==> src/rtl/vpu_ctrl_pkg.sv <==
// Shared types and constants for the vector control sequencer: control word layout,
// opcode decode table, FSM states and the per-stage pipeline record.
package vpu_ctrl_pkg;

  localparam int OPC_W    = 4;
  localparam int VLEN_MAX = 8;
  localparam int LANES    = 2;
  localparam int VL_W     = $clog2(VLEN_MAX + 1);
  localparam int LANE_SH  = $clog2(LANES);

  typedef struct packed {
    logic sel_pc;
    logic sel_dest;
    logic reg_rdv;
    logic reg_rds;
    logic sel_op;
    logic sel_ad;
    logic sel_int;
    logic sum_mem;
    logic sel_mem;
    logic sel_data;
    logic mem_wr;
    logic sel_wb;
    logic reg_wrv;
    logic reg_wrs;
  } ctrl_t;

  typedef enum logic [1:0] {
    IDLE,
    ISSUE,
    FLUSH
  } state_e;

  typedef struct packed {
    logic             valid;
    ctrl_t            ctrl;
    logic [OPC_W-1:0] opcode;
    logic [LANES-1:0] lane_mask;
    logic [VL_W-1:0]  elem_base;
    logic             last;
  } stage_t;

  // Index 15 is the leftmost entry.
  localparam logic [15:0][13:0] DECODE_TABLE = {
    14'b11100001011000,  // F
    14'b01100000010010,  // E
    14'b00010100000101,  // D
    14'b01000000000101,  // C
    14'b00110010000100,  // B
    14'b00110010000100,  // A
    14'b00111010000100,  // 9
    14'b00111010000100,  // 8
    14'b00111010000100,  // 7
    14'b00111010000100,  // 6
    14'b00110010000100,  // 5
    14'b01100000111000,  // 4
    14'b01100000110010,  // 3
    14'b00100000000110,  // 2
    14'b00100000000110,  // 1
    14'b00000000000000   // 0
  };

  function automatic logic [VL_W-1:0] clamp_vl(input logic [VL_W-1:0] vl);
    return (vl > VL_W'(VLEN_MAX)) ? VL_W'(VLEN_MAX) : vl;
  endfunction

  // Vector ops take ceil(vl/LANES) beats, scalar ops one, opcode 0 none.
  function automatic logic [VL_W-1:0] beat_count(input logic [OPC_W-1:0] opc,
                                                 input ctrl_t            c,
                                                 input logic [VL_W-1:0]  vl);
    logic [VL_W:0] sum;
    sum = {1'b0, clamp_vl(vl)} + (VL_W+1)'(LANES - 1);
    if (opc == '0)
      return '0;
    if (c.reg_rdv || c.reg_wrv)
      return VL_W'(sum >> LANE_SH);
    return VL_W'(1);
  endfunction

endpackage

==> src/rtl/vpu_ctrl_decode.sv <==
// Combinational opcode to control-word lookup.
module vpu_ctrl_decode
  import vpu_ctrl_pkg::*;
(
  input  logic [OPC_W-1:0] i_opcode,
  output ctrl_t            o_ctrl
);

  assign o_ctrl = ctrl_t'(DECODE_TABLE[i_opcode]);

endmodule

==> src/rtl/vpu_ctrl_seq.sv <==
// Vector control sequencer: accepts an opcode + length, splits it into LANES-wide beats
// and carries each beat's control word through DEC->EXE->MEM->WB registers.
module vpu_ctrl_seq
  import vpu_ctrl_pkg::*;
(
  input  logic             clk,
  input  logic             rst_n,
  input  logic             i_instr_valid,
  output logic             o_instr_ready,
  input  logic [OPC_W-1:0] i_opcode_in,
  input  logic [VL_W-1:0]  i_vl_in,
  input  logic             i_stall_in,
  output logic             o_dec_valid,
  output logic             o_exe_valid,
  output logic             o_mem_valid,
  output logic             o_wb_valid,
  output logic [13:0]      o_dec_ctrl,
  output logic [13:0]      o_exe_ctrl,
  output logic [13:0]      o_mem_ctrl,
  output logic [13:0]      o_wb_ctrl,
  output logic [OPC_W-1:0] o_exe_opcode,
  output logic [LANES-1:0] o_wb_lane_mask,
  output logic [VL_W-1:0]  o_wb_elem_base,
  output logic             o_busy,
  output logic             o_done,
  output logic             o_pc_redirect
);

  state_e           r_state, w_state_nxt;
  stage_t           r_dec, r_exe, r_mem, r_wb;
  stage_t           w_beat;
  ctrl_t            r_ctrl, w_dec_ctrl, w_src_ctrl;
  logic [OPC_W-1:0] r_opcode, w_src_opcode;
  logic [VL_W-1:0]  r_vl, r_beats, r_beat_idx;
  logic [VL_W-1:0]  w_vl_clamp, w_beats_in;
  logic [VL_W-1:0]  w_src_vl, w_src_beats, w_src_idx, w_elem_base;
  logic             r_zero_done;
  logic             w_accept, w_issue, w_stages_empty, w_pc_redirect;
  logic             w_unused_wb_opcode;

  vpu_ctrl_decode u_decode (
    .i_opcode (i_opcode_in),
    .o_ctrl   (w_dec_ctrl)
  );

  assign w_vl_clamp     = clamp_vl(i_vl_in);
  assign w_beats_in     = beat_count(i_opcode_in, w_dec_ctrl, i_vl_in);
  assign o_instr_ready  = rst_n && (r_state == IDLE) && !i_stall_in;
  assign w_accept       = i_instr_valid && o_instr_ready;
  assign w_issue        = (w_accept && (w_beats_in != '0)) ||
                          ((r_state == ISSUE) && !i_stall_in);
  assign w_stages_empty = !(r_dec.valid || r_exe.valid || r_mem.valid || r_wb.valid);
  assign w_pc_redirect  = (r_state == FLUSH) && w_stages_empty && !i_stall_in;

  // Beat 0 comes straight from the decoder; later beats replay the latched instruction.
  assign w_src_ctrl   = (r_state == IDLE) ? w_dec_ctrl  : r_ctrl;
  assign w_src_opcode = (r_state == IDLE) ? i_opcode_in : r_opcode;
  assign w_src_vl     = (r_state == IDLE) ? w_vl_clamp  : r_vl;
  assign w_src_beats  = (r_state == IDLE) ? w_beats_in  : r_beats;
  assign w_src_idx    = (r_state == IDLE) ? '0          : r_beat_idx;
  assign w_elem_base  = VL_W'(w_src_idx << LANE_SH);

  always_comb begin
    w_beat           = '0;
    w_beat.valid     = 1'b1;
    w_beat.ctrl      = w_src_ctrl;
    w_beat.opcode    = w_src_opcode;
    w_beat.elem_base = w_elem_base;
    w_beat.last      = (w_src_idx + VL_W'(1)) == w_src_beats;
    for (int i = 0; i < LANES; i++)
      w_beat.lane_mask[i] = ({1'b0, w_elem_base} + (VL_W+1)'(i)) < {1'b0, w_src_vl};
  end

  always_comb begin
    w_state_nxt = r_state;
    unique case (r_state)
      IDLE, ISSUE: begin
        if (w_issue && w_beat.last)
          w_state_nxt = w_src_ctrl.sel_pc ? FLUSH : IDLE;
        else if (w_issue)
          w_state_nxt = ISSUE;
      end
      FLUSH: begin
        if (w_pc_redirect)
          w_state_nxt = IDLE;
      end
      default: w_state_nxt = IDLE;
    endcase
  end

  always_ff @(posedge clk or negedge rst_n) begin
    if (!rst_n)
      r_state <= IDLE;
    else if (!i_stall_in)
      r_state <= w_state_nxt;
  end

  always_ff @(posedge clk or negedge rst_n) begin
    if (!rst_n) begin
      r_dec       <= '0;
      r_exe       <= '0;
      r_mem       <= '0;
      r_wb        <= '0;
      r_ctrl      <= '0;
      r_opcode    <= '0;
      r_vl        <= '0;
      r_beats     <= '0;
      r_beat_idx  <= '0;
      r_zero_done <= 1'b0;
    end else if (!i_stall_in) begin
      r_wb        <= r_mem;
      r_mem       <= r_exe;
      r_exe       <= r_dec;
      r_dec       <= w_issue ? w_beat : '0;
      r_zero_done <= w_accept && (w_beats_in == '0);
      if (w_accept) begin
        r_ctrl     <= w_dec_ctrl;
        r_opcode   <= i_opcode_in;
        r_vl       <= w_vl_clamp;
        r_beats    <= w_beats_in;
        r_beat_idx <= VL_W'(1);
      end else if (w_issue) begin
        r_beat_idx <= r_beat_idx + VL_W'(1);
      end
    end
  end

  assign o_dec_valid    = r_dec.valid;
  assign o_exe_valid    = r_exe.valid;
  assign o_mem_valid    = r_mem.valid;
  assign o_wb_valid     = r_wb.valid;
  assign o_dec_ctrl     = r_dec.valid ? 14'(r_dec.ctrl) : '0;
  assign o_exe_ctrl     = r_exe.valid ? 14'(r_exe.ctrl) : '0;
  assign o_mem_ctrl     = r_mem.valid ? 14'(r_mem.ctrl) : '0;
  assign o_wb_ctrl      = r_wb.valid  ? 14'(r_wb.ctrl)  : '0;
  assign o_exe_opcode   = r_exe.opcode;
  assign o_wb_lane_mask = r_wb.lane_mask;
  assign o_wb_elem_base = r_wb.elem_base;
  assign o_busy         = (r_state != IDLE) || !w_stages_empty;
  assign o_done         = !i_stall_in && (r_zero_done || (r_wb.valid && r_wb.last));
  assign o_pc_redirect  = w_pc_redirect;

  assign w_unused_wb_opcode = ^r_wb.opcode;

endmodule
==> config.mk <==
export PLATFORM = asap7
export DESIGN_NAME = vpu_ctrl_seq
export DESIGN_NICKNAME = d
export VERILOG_FILES = /design/src/rtl/vpu_ctrl_pkg.sv /design/src/rtl/vpu_ctrl_decode.sv /design/src/rtl/vpu_ctrl_seq.sv
export SDC_FILE = /design/constraint.sdc
export NUM_CORES = 1
export LEC_CHECK = 0
export ABC_AREA = 1
export BUFFER_PORTS_ARGS = -buffer_cell BUFx2_ASAP7_75t_R
export CORE_UTILIZATION = 58
export CORNER = BC
export CTS_BUF_LIST = BUFx8_ASAP7_75t_R
export CTS_CLUSTER_SIZE = 28
export DETAILED_ROUTE_END_ITERATION = 7
export PLACE_DENSITY = 0.87
export SETUP_SLACK_MARGIN = 20.0
export SKIP_LAST_GASP = 1
export SYNTH_ARGS = -nofsm -noshare
export SYNTH_HDL_FRONTEND = slang
export SYNTH_SLANG_ARGS = --single-unit
export TNS_END_PERCENT = 1
==> constraint.sdc <==
# times in ps, capacitances in fF
create_clock -name clk -period 640 [get_ports clk]
set_input_delay 96 -clock clk [delete_from_list [all_inputs] [get_ports clk]]
set_output_delay 96 -clock clk [all_outputs]
set_load 2 [all_outputs]
==> results of run 1 <==
[routing by layer]
layer	global-route usage, %	routed length [microns]	up-vias
M1	-	-	2178
M2	23.6	576	3194
M3	19.3	812	383
M4	3.53	199	49
M5	2.62	42	0
M6	0	0	0
M7	0	0	-
[worst register-to-register path, stage delays in order, from the launching register on]
cell and delay [ps]:
DFFASRHQNx1 68, NAND2x2 32, INVx4 41, AND3x1 47
AND2x4 39, INVx4 26, AOI21x1 27, NOR2x2 37
INVx3 26, OAI21x1 16, OAI21x1 11
[flip-flops by register name, indices dropped and copies added (netlist names), 2 cells and up]
signal	count
r_dec	23
r_exe	19
r_mem	19
r_wb	14
r_ctrl	13
o_exe_opcode	4
r_beat_idx	4
r_opcode	4
r_vl	4
o_wb_elem_base	3
r_beats	3
o_wb_lane_mask	2
r_state	2
[how the worst max path moves through the flow]
stage                     endpoint      startpoint  slack [ps]  depth (start not counted)
after CTS                 r_dec[5]      r_state[1]         266                         10
after floorplan           r_dec[5]  i_opcode_in[1]         355                         10
after detailed placement  r_dec[5]           rst_n         241                          9
after global placement    r_dec[5]           rst_n         248                          9
final                     r_dec[5]      r_state[1]         256                         10
after global routing      r_dec[5]      r_state[1]         243                         10
[power groups by stage]
stage	Combinational (uW)	Clock, uW	Sequential, uW
6_report	447	238	519
5_1_grt	470	249	526
4_1_cts	448	239	520
3_5_place_dp	445	0	525
3_3_place_gp	438	0	522
2_1_floorplan	397	0	491
[cells in the mapped netlist]
master,number
AO221x1,1
XNOR2x2,3
BUFx3,1
NOR3x1,2
AOI21x1,58
AND2x4,1
OA22x2,1
OA21x2,18
TIEHIx1,1
AND4x1,1
AO32x1,1
AND3x1,10
DFFASRHQNx1,119
NAND2x2,1
NOR2x1,107
OA211x2,1
TIELOx1,1
INVx2,1
BUFx6f,2
OAI22x1,18
INVx4,2
AND2x2,53
OAI21x1,11
NAND2x1,30
INVx3,1
INVx1,54
AO21x1,48
OR2x2,4
XOR2x2,5
AO22x1,7
NOR2x2,1
BUFx2,53
NAND3x1,3
[logic make-up after synthesis]
logic type,after synthesis,synth area share (%)
AOI/OAI and AO/OA,164,20.0
xor gates and xnor gates,8,1.41
buffers and inverters,114,7.62
DFF,119,49.7
other,2,0.0964
and+or+nand+nor,213,21.1
[final cells by class]
type	count	area (sq um)
tie	120	5.25
sequential	119	45.1
timing repair buffer	87	6.46
tap	92	2.68
clock inverter	8	0.452
multi-input combinational	385	38.6
clock buffer	19	3.32
fill	783	50.4
inverter	58	2.67
[metrics by stage]
stage                     power (uW)  util, %  setup WS, ps  cells  instance area, sq um
after floorplan                  887        -           355    738                  95.9
after global placement           959     65.1           248    861                   101
after detailed placement         970     65.1           241    861                   101
after CTS                       1210     67.5           266    888                   105
after global routing            1250     67.5           243    888                   105
final                           1200     67.5           256    888                   105
==> impl_metrics.tcl, run 1 <==
set metrics [dict create \
    cts_resized 0 \
    whs_ps 36.6 \
    rsz0062_at_grt "no" \
    r2r_start "r_state[1]" \
    place_congestion 0.538 \
    cts.sinks 119 \
    yosys_warnings 1 \
    cp-start-kind "register" \
    rows 46 \
    hp-class "reg2reg" \
    critPathArrivalTime_ps 417 \
    crit_path_max_fanout 37 \
    wire_per_inst_microns 1.84 \
    reg2reg_depth 10 \
    ys_types 33 \
    ant_nets 0 \
    min_period_ps 384 \
    cts_max_path_buffers 2 \
    skew_ps 3.56 \
    start_util_pct 58.6 \
    reg2reg_setup_slack_ps 256 \
    core_area_sq_um 155 \
    finalHoldViolations 0 \
    slowest_delay_ps 68 \
    grt_pass1_wl_microns 2700 \
    crit_path_end_kind "register" \
    p_leak_uw 0.0473 \
    crit_buf_inv 3 \
    drt_iter0_drc 113 \
    grt_use_total_pct 9.96 \
    combPwrFrac_pct 37.1 \
    critical_path.cell_chain "NAND2x2, INVx4, AND3x1, AND2x4, INVx4, AOI21x1, NOR2x2, INVx3, OAI21x1, OAI21x1" \
    cts_made_buffers 17 \
    die_w_microns 14.5 \
    die_h_microns 14.5 \
    dieArea_sq_um 210 \
    clkTransAtPathRegs_ps 11 \
    fin_setup_tns_ps 0 \
    syn_area_per_cell_sq_um 0.146 \
    routed_wl_microns 1630 \
    net-switching-power_uw 441 \
    worst_slew_pin_slew_ps 183 \
    cts_tree "built" \
    swShare_pct 36.6 \
    layout.nets 800 \
    power_density_nw_per_um2 11500 \
    synth_top_area_share_pct 49.7 \
    syn_inst 620 \
    crit_slowest_cell "DFFASRHQNx1" \
    ir_drop_uv 2940 \
    p_seq_share_pct 43.1 \
    ys_ff_latch 119 \
    netlist_top_cells_area "DFFASRHQNx1 (50%), NOR2x1 (10%), AOI21x1 (7.5%)" \
    postCtsSetupBuffers 0 \
    critPathTopFamily "simple AND/OR/NAND/NOR gates" \
    final_cell_mix "DFFASRHQNx1 (119), TIEHIx1 (119), NOR2x1 (107)" \
    route.detailed.drc 0 \
    final_layout_size_suffix_gt1_share_pct 25.6 \
    vias 5804 \
    grt_max_degree 80 \
    io_buffers 84 \
    worst_ep_required_time_ps 673 \
    timing.final.crit_share_pct 60.0 \
    p_clk_share_pct 19.8 \
    internal_power_uw 764 \
    path_class "reg2reg" \
    hp-start "r_mem[0]" \
    area_delta_synth_final_pct 15.3 \
    top_level_ports 86 \
    slew_violations 0 \
    dp_hpwl_microns 1180 \
    slew_headroom_pct 42.7 \
    cts_root_buffer "BUFx8" \
    cap_violations 0 \
    yosysSeqAreaShare_pct 49.7 \
    hold_end "r_wb[0]" \
    synth.cell_area_sq_um 90.7 \
    grt_pass1_vias 5386 \
    yosys.area.top_type "DFFASRHQNx1" \
    post_cts_hold_buffer_count 0 \
    whs_path_depth 1 \
    vias_per_cell 6.54 \
    setup_viol 0 \
    max_freq_mhz 2600 \
    clock_latency_ps 47 \
    antenna_cells 0 \
    firstDrtPassIters 4 \
    h-tree-depth 4 \
    r2r-end "r_dec[5]" \
    grt_overflow 0 \
    status "finished clean" \
]
Note: power is estimated with default switching activity, not from simulation.
==> run 2, diff against run 1 <==
Clock period 640 ps to 380 ps, I/O delays scaled along.
==> impl_metrics.tcl, run 2 (synthesized netlist as in run 1, its figures left out) <==
set metrics [dict create \
    worst_slew_pin_slew_ps 224 \
    crit_path_max_fanout 36 \
    rsz0062_at_grt "no" \
    die_w_microns 14.5 \
    p_seq_share_pct 42.0 \
    grt_use_total_pct 9.99 \
    vias 5822 \
    crit_path_end_kind "primary output" \
    busiest_layer "M2" \
    swShare_pct 36.0 \
    grt_pass1_vias 5496 \
    use_m4_pct 3.43 \
    reg2reg_setup_slack_ps 79 \
    firstDrtPassIters 3 \
    postCtsSetupBuffers 0 \
    path_class "reg2out" \
    grt_max_degree 120 \
    cap_violations 0 \
    cts_tree "built" \
    cts.sinks 119 \
    top_level_ports 86 \
    final_cell_mix "DFFASRHQNx1 (119), TIEHIx1 (119), NOR2x1 (107)" \
    r2r_start "r_state[1]" \
    net-switching-power_uw 744 \
    antenna_cells 0 \
    post_cts_hold_buffer_count 0 \
    fin_setup_tns_ps 0 \
    power_density_nw_per_um2 19600 \
    area_delta_synth_final_pct 16.1 \
    final_layout_size_suffix_gt1_share_pct 26.1 \
    worst_ep_required_time_ps 323 \
    slew_headroom_pct 29.9 \
    routed_wl_microns 1630 \
    cts_resized 0 \
    clkTransAtPathRegs_ps 10 \
    grt_overflow 0 \
    ant_nets 0 \
    ir_drop_uv 4740 \
    internal_power_uw 1320 \
    io_buffers 84 \
    min_period_ps 309 \
    core_area_sq_um 155 \
    critPathArrivalTime_ps 252 \
    final_util_pct 68.0 \
    setup_viol 0 \
    dp_hpwl_microns 1200 \
    hp-class "in2async" \
    skew_ps 3.16 \
    clock_latency_ps 47 \
    status "finished clean" \
    reg2reg_depth 10 \
    whs_ps 30.1 \
    route.detailed.drc 0 \
    cts_root_buffer "BUFx8" \
    num-fill-cells 764 \
    dieArea_sq_um 210 \
    layout.nets 804 \
    combPwrFrac_pct 37.0 \
    largest_reg_flops 23 \
    largest_registers "r_dec x23, r_exe x19, r_mem x19" \
    die_h_microns 14.5 \
    cts_made_buffers 17 \
    p_clk_share_pct 21.0 \
    cts_max_path_buffers 2 \
    max_freq_mhz 3240 \
    timing.final.crit_share_pct 81.3 \
    start_util_pct 58.6 \
    place_congestion 0.541 \
    gr-usage-m2_pct 23.5 \
    h-tree-depth 4 \
    slew_violations 0 \
    r2r-end "r_dec[6]" \
    vias_per_cell 6.52 \
    grtUsagem3_pct 19.6 \
    rows 46 \
    finalHoldViolations 0 \
    drt_iter0_drc 186 \
    wire_per_inst_microns 1.83 \
    p_leak_uw 0.0480 \
    grt_pass1_wl_microns 2710 \
    cp-start-kind "register" \
    regMostFlops "r_dec" \
]
[run 2: changes by cell type in the layout (fill, tap and decap cells not counted), sizes merged]
cell | before | now
BUF | 106 | 113
INV | 66 | 64
[run 2: critical path: stages, from the launching register on]
cell and delay, ps:
DFFASRHQNx1 66, NAND2x2 38, INVx4 7, BUFx3 39, NAND2x1 26, BUFx2 20
[run 2: layer usage]
layer	wire [microns]	up-vias	share of wire (%)
M1	-	2187	-
M2	592	3203	36
M3	824	384	50
M4	179	48	11
M5	38	0	2.3
M6	0	0	0
M7	0	-	0
[run 2: power groups by stage]
stage,Clock (uW),Sequential (uW),Combinational (uW)
finish,433,868,765
detailed placement,0,877,763
floorplan,0,826,668
global placement,0,872,750
global route,452,879,802
CTS,436,868,766
[run 2: worst max path at each step]
stage                         from        to  slack, ps  depth (start not counted)
global route            r_state[1]    o_busy         60                          5
detailed placement      r_state[1]  r_dec[6]         88                         10
global placement        r_state[1]  r_dec[5]         96                         10
floorplan           i_opcode_in[1]  r_dec[5]        134                         10
finish                  r_state[1]    o_busy         71                          5
CTS                     r_state[1]    o_busy         72                          5
[run 2: final cells by class]
| type | instances | area (sq um) | share of cell area, % |
|---|---|---|---|
| sequential | 119 | 45.1 | 42.8 |
| multi-input combinational | 385 | 38.6 | 36.7 |
| timing repair buffer | 91 | 6.81 | 6.46 |
| tie | 120 | 5.25 | 4.98 |
| clock buffer | 22 | 3.85 | 3.65 |
| tap | 92 | 2.68 | 2.55 |
| inverter | 58 | 2.67 | 2.53 |
| clock inverter | 6 | 0.335 | 0.318 |
[run 2: per-stage QoR]
| stage | std cells | cell area (sq um) | total power, uW | worst slack, ps |
|---|---|---|---|---|
| detailed placement | 865 | 101 | 1640 | 88.4 |
| finish | 893 | 105 | 2070 | 71.0 |
| global route | 893 | 105 | 2130 | 60.3 |
| floorplan | 738 | 95.9 | 1490 | 134 |
| CTS | 893 | 105 | 2070 | 72.2 |
| global placement | 865 | 101 | 1620 | 95.7 |
==> run 3, diff against run 2 <==
Settings changed: CORE_UTILIZATION 58 to 54, PLACE_DENSITY 0.87 to 0.85.
Clock period 380 ps to 280 ps, I/O delays scaled along.
==> impl_metrics.tcl, run 3 (synthesized netlist as in run 1, its figures left out) <==
set metrics [dict create \
    power_density_nw_per_um2 26600 \
    skew_ps 3.16 \
    wl_m4_microns 187 \
    slew_headroom_pct 25.3 \
    cts_made_buffers 17 \
    wire_per_inst_microns 1.78 \
    dp_hpwl_microns 1170 \
    slowest_delay_ps 49 \
    path_class "reg2out" \
    whs_ps 2.99 \
    critical_path.cell_chain "NAND2x2, INVx4, BUFx4, NAND2x1, BUFx2" \
    layout.nets 811 \
    setup_ws_ps 37.5 \
    antenna_cells 0 \
    clkTransAtPathRegs_ps 12 \
    crit_path_end_kind "primary output" \
    max_freq_mhz 4120 \
    place_congestion 0.563 \
    num-fill-cells 794 \
    route.detailed.drc 0 \
    wl_m2_microns 588 \
    ant_nets 0 \
    status "finished clean" \
    drt_iter0_drc 155 \
    top_level_ports 86 \
    ir_drop_uv 6280 \
    cts_tree "built" \
    cts_root_buffer "BUFx8" \
    cts_max_path_buffers 2 \
    die_w_microns 15.0 \
    p_leak_uw 0.0491 \
    slew_violations 0 \
    worst_ep_required_time_ps 238 \
    largest_reg_flops 23 \
    final_layout_size_suffix_gt1_share_pct 27.3 \
    dieArea_sq_um 224 \
    h-tree-depth 4 \
    vias_per_cell 6.44 \
    wl_m3_microns 799 \
    min_period_ps 242 \
    rows 47 \
    r2r_start "r_state[0]" \
    dp_slack_ps 33.0 \
    rsz0062_at_grt "no" \
    cap_violations 0 \
    largest_registers "r_dec x23, r_exe x19, r_mem x19" \
    timing.final.crit_share_pct 86.6 \
    final_cell_mix "DFFASRHQNx1 (119), TIEHIx1 (119), NOR2x1 (107)" \
    cts.sinks 119 \
    critPathArrivalTime_ps 200 \
    clock_latency_ps 47 \
    critPathLaunch "r_state[1]" \
    critPathTopFamily "buffers and inverters" \
    routed_wl_microns 1620 \
    grt_pass1_vias 5387 \
    fin_setup_tns_ps 0 \
    io_buffers 84 \
    vias 5832 \
    grt_max_degree 120 \
    start_util_pct 55.4 \
    cp-start-kind "register" \
    crit_slowest_cell "DFFASRHQNx1" \
    firstDrtPassIters 4 \
    finalHoldViolations 0 \
    grt_overflow 0 \
    worst_slew_pin_slew_ps 239 \
    post_cts_hold_buffer_count 0 \
    crit_path_max_fanout 36 \
    grt_pass1_wl_microns 2670 \
    core_area_sq_um 164 \
    grt_use_total_pct 9.08 \
    area_delta_synth_final_pct 17.2 \
    hp-class "in2async" \
    die_h_microns 15.0 \
    regMostFlops "r_dec" \
    crit_buf_inv 3 \
    setup_viol 0 \
]
-- run 3: cell count changes in the layout (fill, tap and decap cells not counted) --
| cell | before | now |
|---|---|---|
| INVx5 | 0 | 1 |
| BUFx4 | 0 | 1 |
| BUFx3 | 7 | 11 |
| INVx1 | 56 | 54 |
| BUFx8 | 22 | 20 |
| INVx4 | 2 | 5 |
| BUFx6f | 1 | 3 |
| INVx3 | 2 | 6 |
-- run 3: per-layer routing --
metal  global-route usage (%)  share of wire, %  vias to the layer above
M4                       3.15                12                       55
M1                          -                 -                     2205
M6                          0                 0                        0
M2                       21.5                36                     3181
M3                       17.4                49                      391
M7                          0                 0                        -
M5                       2.76               2.6                        0
-- run 3: power breakdown --
| group | switching (uW) | leakage, uW | total (uW) | internal, uW |
|---|---|---|---|---|
| Combinational | 559 | 0.0315 | 1080 | 518 |
| Clock | 265 | 0.00366 | 606 | 341 |
| Sequential | 220 | 0.0139 | 1150 | 929 |
| Total | 1040 | 0.0491 | 2830 | 1790 |
-- run 3: layout make-up --
type                       count  area [sq um]  share of cell area (%)
clock inverter                12         0.904                   0.850
sequential                   119          45.1                    42.4
timing repair buffer          98          7.55                    7.10
multi-input combinational    385          38.6                    36.3
inverter                      58          2.67                    2.51
tie                          120          5.25                    4.94
clock buffer                  20          3.50                    3.29
tap                           94          2.74                    2.58
-- run 3: path summary, 6_finish.rpt --
check                               to  slack [ps]  cells after the start
max                             o_busy          38                      5
min                            r_vl[3]           3                      2
max reg2reg                  r_dec[21]          46                      9
min reg2reg                   r_mem[0]          37                      1
max in group asynchronous  r_opcode[2]         199                      2
min in group clk               r_vl[1]          16                      3
-- run 3: stage by stage --
stage	total power [uW]	instance area [sq um]	util [%]	cells
2_1_floorplan	2030	95.9	-	738
3_3_place_gp	2210	102	62.1	871
3_5_place_dp	2230	102	62.1	871
4_1_cts	2830	106	64.8	903
5_1_grt	2920	106	64.9	906
6_report	2830	106	64.9	906
-- run 3: repair_timing --
action                                  4_1_cts  5_1_grt
pin swaps                                     0        1
setup buffers                                 0        3
gates cloned                                  0        0
gates resized for setup                       1        0
endpoints found under the setup margin        1        1
endpoints found under the hold margin         0        0
